$ cat src/rtl/sta_arc_eval.sv
// ----------------------------------------------------------------------------
//  sta_arc_eval : streaming per-cell arc evaluation (max of arrival + delay)
//  Revision     : 1.0  initial release
// ----------------------------------------------------------------------------
`default_nettype none

module sta_arc_eval #(
   parameter int AW   = 24,
   parameter int DW   = 16,
   parameter int IDXW = 3
) (
   input  logic            clk,
   input  logic            rst_n,
   input  logic            arc_valid_i,
   output logic            arc_ready_o,
   input  logic [AW-1:0]   arc_arrival_i,
   input  logic [DW-1:0]   arc_delay_i,
   input  logic            arc_last_i,
   output logic            res_valid_o,
   input  logic            res_ready_i,
   output logic [AW-1:0]   res_arrival_o,
   output logic [IDXW-1:0] res_crit_idx_o,
   output logic [IDXW:0]   res_arc_cnt_o,
   output logic            res_sat_o,
   output logic            res_ovf_o
);

   localparam logic [IDXW:0] CNT_MAX = {1'b1, {IDXW{1'b0}}};

   typedef enum logic [0:0] {S_EMPTY = 1'b0, S_ACCUM = 1'b1} state_t;

   state_t          state_q;
   logic [AW-1:0]   acc_q,  acc_d;
   logic [IDXW-1:0] idx_q,  idx_d;
   logic [IDXW:0]   cnt_q,  cnt_d;
   logic            sat_q,  sat_d;
   logic            ovf_q,  ovf_d;

   logic            res_valid_q, res_valid_d;
   logic [AW-1:0]   res_arrival_q;
   logic [IDXW-1:0] res_idx_q;
   logic [IDXW:0]   res_cnt_q;
   logic            res_sat_q;
   logic            res_ovf_q;

   logic [AW:0]     w_sum;
   logic            w_sum_sat;
   logic [AW-1:0]   w_sum_clamped;
   logic            w_accept;
   logic            w_full;
   logic            w_win;

   assign arc_ready_o   = !res_valid_q || res_ready_i;
   assign w_accept      = arc_valid_i && arc_ready_o;

   assign w_sum         = {1'b0, arc_arrival_i} + (AW+1)'(arc_delay_i);
   assign w_sum_sat     = w_sum[AW];
   assign w_sum_clamped = w_sum_sat ? {AW{1'b1}} : w_sum[AW-1:0];

   // Once 2^IDXW arcs are counted, a winning extra arc pins idx at the top slot.
   assign w_full = (cnt_q == CNT_MAX);
   assign w_win  = (w_sum_clamped > acc_q);

   always_comb begin
      acc_d = w_sum_clamped;
      idx_d = '0;
      cnt_d = (IDXW+1)'(1);
      sat_d = w_sum_sat;
      ovf_d = 1'b0;
      if (state_q == S_ACCUM) begin
         acc_d = w_win ? w_sum_clamped : acc_q;
         idx_d = w_win ? (w_full ? {IDXW{1'b1}} : cnt_q[IDXW-1:0]) : idx_q;
         cnt_d = w_full ? cnt_q : cnt_q + 1'b1;
         sat_d = sat_q | w_sum_sat;
         ovf_d = ovf_q | w_full;
      end
   end

   always_comb begin
      res_valid_d = res_valid_q;
      if (w_accept && arc_last_i) res_valid_d = 1'b1;
      else if (res_ready_i)       res_valid_d = 1'b0;
   end

   always_ff @(posedge clk or negedge rst_n) begin
      if (!rst_n) begin
         state_q       <= S_EMPTY;
         acc_q         <= '0;
         idx_q         <= '0;
         cnt_q         <= '0;
         sat_q         <= 1'b0;
         ovf_q         <= 1'b0;
         res_valid_q   <= 1'b0;
         res_arrival_q <= '0;
         res_idx_q     <= '0;
         res_cnt_q     <= '0;
         res_sat_q     <= 1'b0;
         res_ovf_q     <= 1'b0;
      end else begin
         res_valid_q <= res_valid_d;
         if (w_accept) begin
            state_q <= arc_last_i ? S_EMPTY : S_ACCUM;
            acc_q   <= acc_d;
            idx_q   <= idx_d;
            cnt_q   <= cnt_d;
            sat_q   <= sat_d;
            ovf_q   <= ovf_d;
            if (arc_last_i) begin
               res_arrival_q <= acc_d;
               res_idx_q     <= idx_d;
               res_cnt_q     <= cnt_d;
               res_sat_q     <= sat_d;
               res_ovf_q     <= ovf_d;
            end
         end
      end
   end

   assign res_valid_o    = res_valid_q;
   assign res_arrival_o  = res_arrival_q;
   assign res_crit_idx_o = res_idx_q;
   assign res_arc_cnt_o  = res_cnt_q;
   assign res_sat_o      = res_sat_q;
   assign res_ovf_o      = res_ovf_q;

endmodule

`default_nettype wire

$ cat config.mk
export PLATFORM = asap7
export DESIGN_NAME = sta_arc_eval
export DESIGN_NICKNAME = d
export VERILOG_FILES = /design/src/rtl/sta_arc_eval.sv
export SDC_FILE = /design/constraint.sdc
export NUM_CORES = 1
export LEC_CHECK = 0
export BUFFER_PORTS_ARGS = -buffer_cell BUFx2_ASAP7_75t_R
export CAP_MARGIN = 20
export CORE_MARGIN = 2.5
export CORE_UTILIZATION = 43
export CORNER = WC
export CTS_CLUSTER_DIAMETER = 5
export DETAILED_ROUTE_END_ITERATION = 6
export GPL_TIMING_DRIVEN = 0
export PLACE_DENSITY_LB_ADDON = 0.1
export SETUP_SLACK_MARGIN = 2.0
export SLEW_MARGIN = 20
export SYNTH_ARGS = -nofsm -noshare
export SYNTH_HDL_FRONTEND = slang
export SYNTH_SLANG_ARGS = --single-unit
$ cat constraint.sdc
# times in ps, capacitances in fF
create_clock -name clk -period 935 [get_ports clk]
set_input_delay 93.5 -clock clk [delete_from_list [all_inputs] [get_ports clk]]
set_output_delay 93.5 -clock clk [all_outputs]
set_load 1 [all_outputs]
==> impl_metrics.toml, run 1 <==
[status]
status = "complete, no violations"

[detailed_routing]
detail_route.vias_per_cell = 7.725
ant_nets = 0
finalWirelength_mm = 2.686
vias = 8575
dr_wl_m3_mm = 1.220
drt-pass1-iter-count = 6
first_iter_violations = 206
top_layer = "M5"
m4_length_um = 268
wire_per_inst_um = 2.420
drc = 0
drt-m2-wl_mm = 1.106

[final_layout]
area_growth_pct = 13.78
final.fill_count = 1396
layout_commonest_cell = "BUFx2"
final_core_util_pct = 50.52
antenna_cells = 0
drive_gt1_share_pct = 37.58
nets = 1039
final_cell_mix = "118 x BUFx2, 103 x INVx1, 68 x DFFASRHQNx1, 68 x TIEHIx1, 62 x AND2x2"

[clock_tree]
insertion_delay_ps = 93
clk_pin_slew_ps = 34
cts_tree = "done"
root_buffer = "BUFx4"
clk_path_buf_depth = 2
cts_htree_levels = 3
cts_buffers = 9
cts_sinks = 68

[pwr]
switching_share_pct = 39.24
peakVddDrop_v = 0.001761
clkPwrFrac_pct = 11.8
p_int_uw = 271.1
p_sw_uw = 175.9
seqPwrFrac_pct = 29.6
power_frac_comb_pct = 58.6
p_leak_uw = 1.162
power_density_nw_per_um2 = 3799

[placement]
dp_hpwl_mm = 2.117
io_buffer_count = 65
gp_congestion = 0.5858

[critical_path]
critPathLaunchType = "primary input"
required_ps = 998
path_max_fanout = 10
worst_ep_arrival_time_ps = 973
critPathKind = "in -> reg"
endpoint_kind = "flop"

[global_routing]
grt_max_degree = 29
grt_pass1_wl_mm = 4.081
groute.usage.overall_pct = 7.363
grt-ovfl-total = 0
grt_pass1_vias = 7478

[logic_synthesis]
avgSynthCellArea_um2 = 0.1237
synth_seq_cells = 68
yosysTopAreaCellShare_pct = 24.86
async_flop_share_pct = 100.0
synth_fa_ha_area_share_pct = 1.589
synth_compound_area_share_pct = 26.90
syn_inst = 838
netlist_area_um2 = 103.7
ys_warn_count = 1
yosys_most_used_dff = "DFFASRHQNx1"
synthTopCellsByArea = "DFFASRHQNx1 25%, AND2x2 5.2%, OR4x1 4.9%"
synth_xor_area_share_pct = 6.651
yosysUniqueCellTypes = 46
seq_area_frac_synth_pct = 24.86
synthSimpleGateAreaFrac_pct = 31.20
synth_comb_area_leader = "simple AND/OR/NAND/NOR gates"
post-synth-top-area-cell = "DFFASRHQNx1"

[min_path]
hp-class = "in -> async"

[floorplanning]
start_util_pct = 44.41
num_rows = 56
core_um2 = 233.5
die-width_um = 20.53
die_h_um = 20.53
die_area_um2 = 421.4
ios = 80

[sta]
period_needed_ps = 909.8
drv_slew = 0
finalSetupViolCount = 0
holdWs_ps = 26.39
max-slew-margin-rel_pct = 40.49
tightest_slew_ps = 190.4
rsz0062_at_grt = "no"
skew_ps = 5.908
max_freq_ghz = 1.099
finalSetupTns_ps = 0
fin_crit_sh_pct = 97.30
hold_violations = 0

[run]
max_cap_violations = 0
[routing by layer]
| layer | GRT usage (%) | vias up |
|---|---|---|
| M4 | 2.207 | 64 |
| M2 | 18.07 | 4713 |
| M3 | 13.79 | 512 |
| M1 | - | 3286 |
| M7 | 0 | - |
| M5 | 1.789 | 0 |
| M6 | 0 | 0 |
[power groups by stage]
| stage | Combinational, uW | Clock, uW | Sequential [uW] |
|---|---|---|---|
| floorplan | 208 | 0 | 131 |
| global placement | 258 | 0 | 134 |
| detailed placement | 259 | 0 | 135 |
| CTS | 263 | 53.7 | 133 |
| global route | 277 | 56.0 | 135 |
| finish | 263 | 53.0 | 133 |
[critical path: stages]
cell,delay (ps)
BUFx2,35
XOR2x2,75
AND4x2,74
AND4x1,57
AO221x2,56
BUFx6f,37
AO211x2,42
AND5x2,47
AND4x1,52
AND4x2,64
AND4x2,64
AND5x2,82
OA21x2,45
BUFx6f,30
BUFx3,43
OR3x1,33
OA21x2,32
[cell usage after synthesis, types with 6 or more instances]
master	number
OR3x1	35
AOI21x1	16
DFFASRHQNx1	68
OR2x2	22
INVx1	103
OAI21x1	13
XOR2x2	14
AO31x2	11
AO221x1	8
AND2x2	62
AND3x1	48
AND4x1	29
NOR2x1	13
AOI211x1	6
NAND3x1	12
AO211x2	9
OA21x2	43
AO32x1	33
XNOR2x2	29
BUFx3	6
OR4x1	50
NAND2x1	42
AND5x1	8
OA211x2	10
AO21x1	44
BUFx2	44
MAJx2	11
AO22x1	10
[stage by stage]
stage,power (uW),setup WS (ps),area [um2],cells
after detailed placement,393.7,-124.6,115.3,1084
after floorplan,339.1,8.323,106.6,905
after global routing,467.3,3.107,118.0,1110
final,448.2,25.21,118.0,1110
after CTS,449.3,5.575,117.5,1104
after global placement,392.4,-125.0,114.6,1082
[registers in the layout, indices dropped and copies added, names as in the netlist]
signal and count:
acc_q 24, res_ovf_o 1, res_crit_idx_o 3, res_arc_cnt_o 4
res_sat_o 1, res_arrival_o 24, cnt_q 4, sat_q 1
res_valid_o 1, idx_q 3, state_q 1, ovf_q 1
[final timing paths]
kind                                       start                 to  slack, ps  depth (start not counted)
worst max-delay path             arc_delay_i[12]           acc_q[2]         25                         17
worst min-delay path                       rst_n           acc_q[3]         26                          2
worst max register to register         acc_q[17]           acc_q[2]        146                         13
worst min register to register  res_arc_cnt_o[2]   res_arc_cnt_o[2]         83                          1
max in group asynchronous                  rst_n  res_arrival_o[18]        772                          4
min in group clk                     arc_valid_i           cnt_q[0]         57                          3
[logic make-up after synthesis]
group           Yosys count
compound gates          221
xor+xnor                 43
fa+ha+maj                12
buf+inv                 159
flops                    68
other cells               1
simple gates            334
[what timing repair did]
item | in CTS | in global routing
hold buffers | 0 | 1
hold endpoints to repair | 0 | 8
gates resized for setup | 1 | 0
setup buffers | 4 | 5
endpoints found under the setup margin | 23 | 32
pin swaps | 2 | 3
[layout make-up]
class / count / area, um2 / area share [%]
Buffer: 56 / 4.578 / 3.880
Clock buffer: 14 / 1.779 / 1.508
Clock inverter: 2 / 0.1458 / 0.1236
Inverter: 103 / 4.505 / 3.819
Multi-Input combinational cell: 610 / 68.80 / 58.32
Sequential cell: 68 / 25.78 / 21.85
Tap cell: 112 / 3.266 / 2.768
Tie cell: 68 / 2.974 / 2.521
Timing Repair Buffer: 77 / 6.153 / 5.215
Power figures use the tool's default switching activity.
==> run 2: changes to the inputs <==
--- a/config.mk
+++ b/config.mk
@@ -7,7 +7,7 @@
 export LEC_CHECK = 0
 export BUFFER_PORTS_ARGS = -buffer_cell BUFx2_ASAP7_75t_R
 export CAP_MARGIN = 20
-export CORE_MARGIN = 2.5
+export CORE_MARGIN = 1.5
 export CORE_UTILIZATION = 43
 export CORNER = WC
 export CTS_CLUSTER_DIAMETER = 5
==> run 2 against run 1 <==
First-iteration DRC count is 6.8% higher; flip-flop and latch count stayed put; sequential share of layout area hardly changed; non-clock buffer count is 1 higher; largest power group unchanged.
==> impl_metrics.toml, run 2 (synthesis results as in run 1) <==
[status]
status = "complete, no violations"

[clock_tree]
cts_htree_levels = 3
cts_buffers = 9
cts_hold_buf = 0
cts_sinks = 68
clk_path_buf_depth = 2
clk_pin_slew_ps = 36
cts_tree = "done"
insertion_delay_ps = 93
root_buffer = "BUFx4"

[placement]
place_ws_ps = -128.5
place_area_um2 = 115.4
io_buffer_count = 65
gp_congestion = 0.5914
dp_hpwl_mm = 2.047

[detailed_routing]
dr_wl_m3_mm = 1.258
finalWirelength_mm = 2.625
wire_per_inst_um = 2.358
drc = 0
detail_route.vias_per_cell = 7.834
drt-m2-wl_mm = 1.101
ant_nets = 0
drt-pass1-iter-count = 4
m4_length_um = 211
vias = 8719
first_iter_violations = 220

[sta]
hold_violations = 0
max_freq_ghz = 1.112
drv_slew = 0
finalSetupViolCount = 0
period_needed_ps = 899.7
setup_ws_ps = 35.34
finalSetupTns_ps = 0
rsz0062_at_grt = "no"
fin_crit_sh_pct = 96.22
skew_ps = 7.207
holdWs_ps = 5.567
max-slew-margin-rel_pct = 43.15
tightest_slew_ps = 181.9

[pwr]
power_density_nw_per_um2 = 3778
clkPwrFrac_pct = 11.6
p_leak_uw = 1.166
p_sw_uw = 176.8
finalPower_uw = 446.2
peakVddDrop_v = 0.001398
p_int_uw = 268.2
power_frac_comb_pct = 58.8
switching_share_pct = 39.62
seqPwrFrac_pct = 29.6

[floorplanning]
core_um2 = 238.5
num_rows = 57
die-width_um = 18.53
die_area_um2 = 343.3
ios = 80
die_h_um = 18.53
start_util_pct = 43.47

[global_routing]
grt_pass1_wl_mm = 4.001
grt-ovfl-total = 0
grt_pass1_vias = 7640
groute.usage.overall_pct = 8.914
grt_max_degree = 31

[critical_path]
endpoint_kind = "flop"
critPathKind = "in -> reg"
worst_ep_arrival_time_ps = 963
critPathLaunchType = "primary input"
path_max_fanout = 10
required_ps = 998

[final_layout]
area_growth_pct = 13.89
layout_commonest_cell = "BUFx2"
drive_gt1_share_pct = 37.64
final.fill_count = 1412
nets = 1040
final_cell_mix = "117 x BUFx2, 103 x INVx1, 68 x DFFASRHQNx1, 68 x TIEHIx1, 62 x AND2x2"
antenna_cells = 0
final_area_um2 = 118.1

[min_path]
hp-class = "in -> async"

[run]
max_cap_violations = 0
[run 2: cell types whose count changed in the layout (fill, tap and decap cells not counted), sizes merged]
cell	change
INV	+2
BUF	-1
[run 2: worst paths after layout]
path / start / endpoint / slack [ps] / cells past startpoint
min: rst_n / acc_q[2] / 6 / 1
min reg2reg: res_arc_cnt_o[2] / res_arc_cnt_o[2] / 82 / 1
max: arc_delay_i[12] / acc_q[11] / 35 / 17
max in group asynchronous: rst_n / acc_q[21] / 790 / 3
min in group clk: arc_valid_i / cnt_q[0] / 57 / 3
max reg2reg: acc_q[17] / acc_q[11] / 167 / 13
[run 2: timing repair]
action / 4_1_cts / 5_1_grt
gates cloned: 0 / 1
pin swaps: 3 / 4
setup endpoints to repair: 24 / 25
setup buffers: 3 / 7
resized for setup: 1 / 2
[run 2: per-layer routing]
layer,share of wire (%),track usage (%)
M7,0,0
M5,2.0,1.366
M3,48,17.58
M2,42,22.44
M4,8.0,1.949
M6,0,0
[run 2: worst max-delay path, stage by stage]
cell and delay, ps:
BUFx2 35, XOR2x2 76, AND4x2 76, AND4x1 57, AO221x2 56, BUFx6f 38
AO211x2 42, AND5x2 48, AND4x1 53, AND4x2 64, AND4x2 66, AND5x2 67
OA21x2 42, BUFx6f 31, BUFx3 45, OR3x1 33, OA21x2 32
[run 2: power by group through the flow]
stage	Clock, uW	Sequential [uW]	Combinational (uW)
after floorplan	0	131	208
after global placement	0	134	257
after detailed placement	0	135	258
after CTS	52.6	132	261
after global routing	54.5	135	275
final	51.7	132	262
[run 2: metrics by stage]
step / instances / utilization (%)
after floorplan: 905 / -
after global placement: 1084 / 48.08
after detailed placement: 1086 / 48.36
after CTS: 1105 / 49.25
after global routing: 1113 / 49.51
final: 1113 / 49.51
[run 2: final cells by class]
class | count | area [um2] | area share (%)
multi-input combinational | 610 | 68.80 | 58.26
sequential | 68 | 25.78 | 21.83
tie | 68 | 2.974 | 2.519
timing repair buffer | 78 | 6.269 | 5.309
clock buffer | 12 | 1.531 | 1.296
buffer | 56 | 4.578 | 3.877
clock inverter | 4 | 0.3353 | 0.2840
inverter | 103 | 4.505 | 3.815
tap | 114 | 3.324 | 2.815
==> run 3: changes to the inputs <==
==> constraint.sdc (replaced) <==
# times in ps, capacitances in fF
create_clock -name clk -period 935 [get_ports clk]
set_input_delay 187 -clock clk [delete_from_list [all_inputs] [get_ports clk]]
set_output_delay 187 -clock clk [all_outputs]
set_load 1 [all_outputs]
==> run 3 against run 2 <==
The run now ends with negative setup slack unresolved; clock skew shrank 0.53 ps; register-to-register slack improved by 17 ps; flip-flop and latch count is the same; largest power group unchanged; highest routed layer unchanged.
==> impl_metrics.toml, run 3 (synthesis results as in run 1) <==
[critical_path]
worst_ep_arrival_time_ps = 994
critPathLaunchType = "primary input"
crit_path_cell_trace = "BUFx2, XOR2x2, AND4x1, OR2x2, AO221x1, OR4x1, AND5x2, AND4x1, AND4x2, AND4x2, AOI221x1, BUFx3, BUFx6f, OR2x6, OR4x1, OAI21x1"
critPathKind = "in -> reg"
critPathSlowestCell = "XOR2x2"
endpoint_kind = "flop"
path_max_fanout = 7
ff2ff_setup_slack_ps = 183
required_ps = 994
cp_slowest_stage_delay_ps = 70

[detailed_routing]
drc = 0
ant_nets = 0
detail_route.vias_per_cell = 7.762
drt-m2-wl_mm = 1.137
finalWirelength_mm = 2.680
drt-pass1-iter-count = 4
vias = 8763
first_iter_violations = 192
top_layer = "M5"
m4_length_um = 220
wire_per_inst_um = 2.374
dr_wl_m3_mm = 1.257

[status]
violations = "negative setup slack"
status = "finished with violations"

[sta]
finalSetupTns_ps = -0.7832
max_freq_ghz = 1.069
finalSetupViolCount = 1
skew_ps = 6.679
fin_crit_sh_pct = 100.1
max-slew-margin-rel_pct = 47.09
setup_ws_ps = -0.7832
rsz0062_at_grt = "yes"
period_needed_ps = 935.8
hold_violations = 0
tightest_slew_ps = 169.3
drv_slew = 0

[final_layout]
nets = 1057
final.fill_count = 1405
drive_gt1_share_pct = 39.41
layout_commonest_cell = "BUFx2"
final_core_util_pct = 50.96
final_cell_mix = "108 x BUFx2, 100 x INVx1, 68 x DFFASRHQNx1, 68 x TIEHIx1, 61 x AND2x2"
area_growth_pct = 17.21
antenna_cells = 0

[placement]
io_buffer_count = 65
place_ws_ps = -211.3
gp_congestion = 0.5977
dp_hpwl_mm = 2.059

[global_routing]
grt_pass1_vias = 7707
grt_pass1_wl_mm = 4.093
grt-ovfl-total = 0
grt_max_degree = 31
groute.usage.overall_pct = 9.164

[floorplanning]
num_rows = 57
die-width_um = 18.53
core_um2 = 238.5
ios = 80
die_h_um = 18.53
die_area_um2 = 343.3
start_util_pct = 43.47

[min_path]
hp-class = "reg -> reg"

[pwr]
p_int_uw = 276.4
seqPwrFrac_pct = 29.2
p_sw_uw = 177.9
power_density_nw_per_um2 = 3748
power_frac_comb_pct = 59.4
peakVddDrop_v = 0.001481
clkPwrFrac_pct = 11.4
p_leak_uw = 1.260
switching_share_pct = 39.05

[clock_tree]
cts_htree_levels = 3
cts_tree = "done"
clk_pin_slew_ps = 35
clk_path_buf_depth = 2
cts_sinks = 68
cts_buffers = 9
insertion_delay_ps = 93
root_buffer = "BUFx4"
cts_hold_buf = 0

[run]
max_cap_violations = 0
[run 3: cell count changes in the layout (fill, tap and decap cells not counted), moves of 2 or more]
| cell | before | now |
|---|---|---|
| BUFx6f | 5 | 16 |
| BUFx2 | 117 | 108 |
| BUFx4f | 2 | 8 |
| BUFx3 | 7 | 12 |
| BUFx12f | 0 | 3 |
| INVx1 | 103 | 100 |
| AO21x1 | 44 | 42 |
| AO21x2 | 0 | 2 |
| INVx2 | 0 | 2 |
| NAND2x1 | 42 | 40 |
| NAND2x2 | 0 | 2 |
[run 3: final timing paths]
check / startpoint / to / cells after the start
min: res_arc_cnt_o[2] / res_arc_cnt_o[2] / 1
min in group asynchronous: rst_n / acc_q[2] / 1
max in group asynchronous: rst_n / res_arrival_o[16] / 3
max reg2reg: acc_q[17] / idx_q[2] / 13
max: arc_arrival_i[9] / idx_q[2] / 16
min reg2reg: res_arc_cnt_o[2] / res_arc_cnt_o[2] / 1
[run 3: area by class of cell]
type	instances	area [um2]	share of cell area, %
multi-input combinational	610	69.21	56.95
buffer	53	4.739	3.899
timing repair buffer	98	9.083	7.474
clock buffer	13	1.706	1.404
inverter	103	4.564	3.755
clock inverter	2	0.1604	0.1320
tap	114	3.324	2.735
sequential	68	25.78	21.21
tie	68	2.974	2.447
[run 3: critical path: cells and delay by family]
kind / cells / cell delay (ps)
AOI/OAI and AO/OA: 3 / 119
xor gates and xnor gates: 1 / 70
buffers and inverters: 3 / 112
and+or+nand+nor: 9 / 501
[run 3: metrics by stage]
stage,instances,cell area [um2],total power (uW),hold slack [ps]
after global placement,1084,115.0,392.0,83.68
after detailed placement,1086,115.6,393.6,83.89
final,1129,121.5,455.5,83.24
after CTS,1123,120.4,454.2,83.59
after global routing,1129,121.5,473.9,87.00
after floorplan,905,106.9,339.7,79.07
[run 3: power groups by stage]
stage	clock network, uW	registers (uW)	logic (uW)
after floorplan	0	131	209
after global placement	0	135	258
after detailed placement	0	135	259
after CTS	52.6	133	269
after global routing	54.8	135	284
final	52.1	133	270
[run 3: what timing repair did]
action                                  CTS  global route
gates resized for setup                  32            18
hold endpoints to repair                  0             0
setup buffers                            22             6
cloned                                    2             1
endpoints found under the setup margin   54            54
pin swaps                                23            26
[run 3: routing by layer]
layer / global-route usage [%] / vias up
M3: 17.93 / 488
M4: 1.768 / 60
M7: 0 / -
M5: 1.482 / 0
M1: - / 3321
M2: 23.37 / 4894
M6: 0 / 0
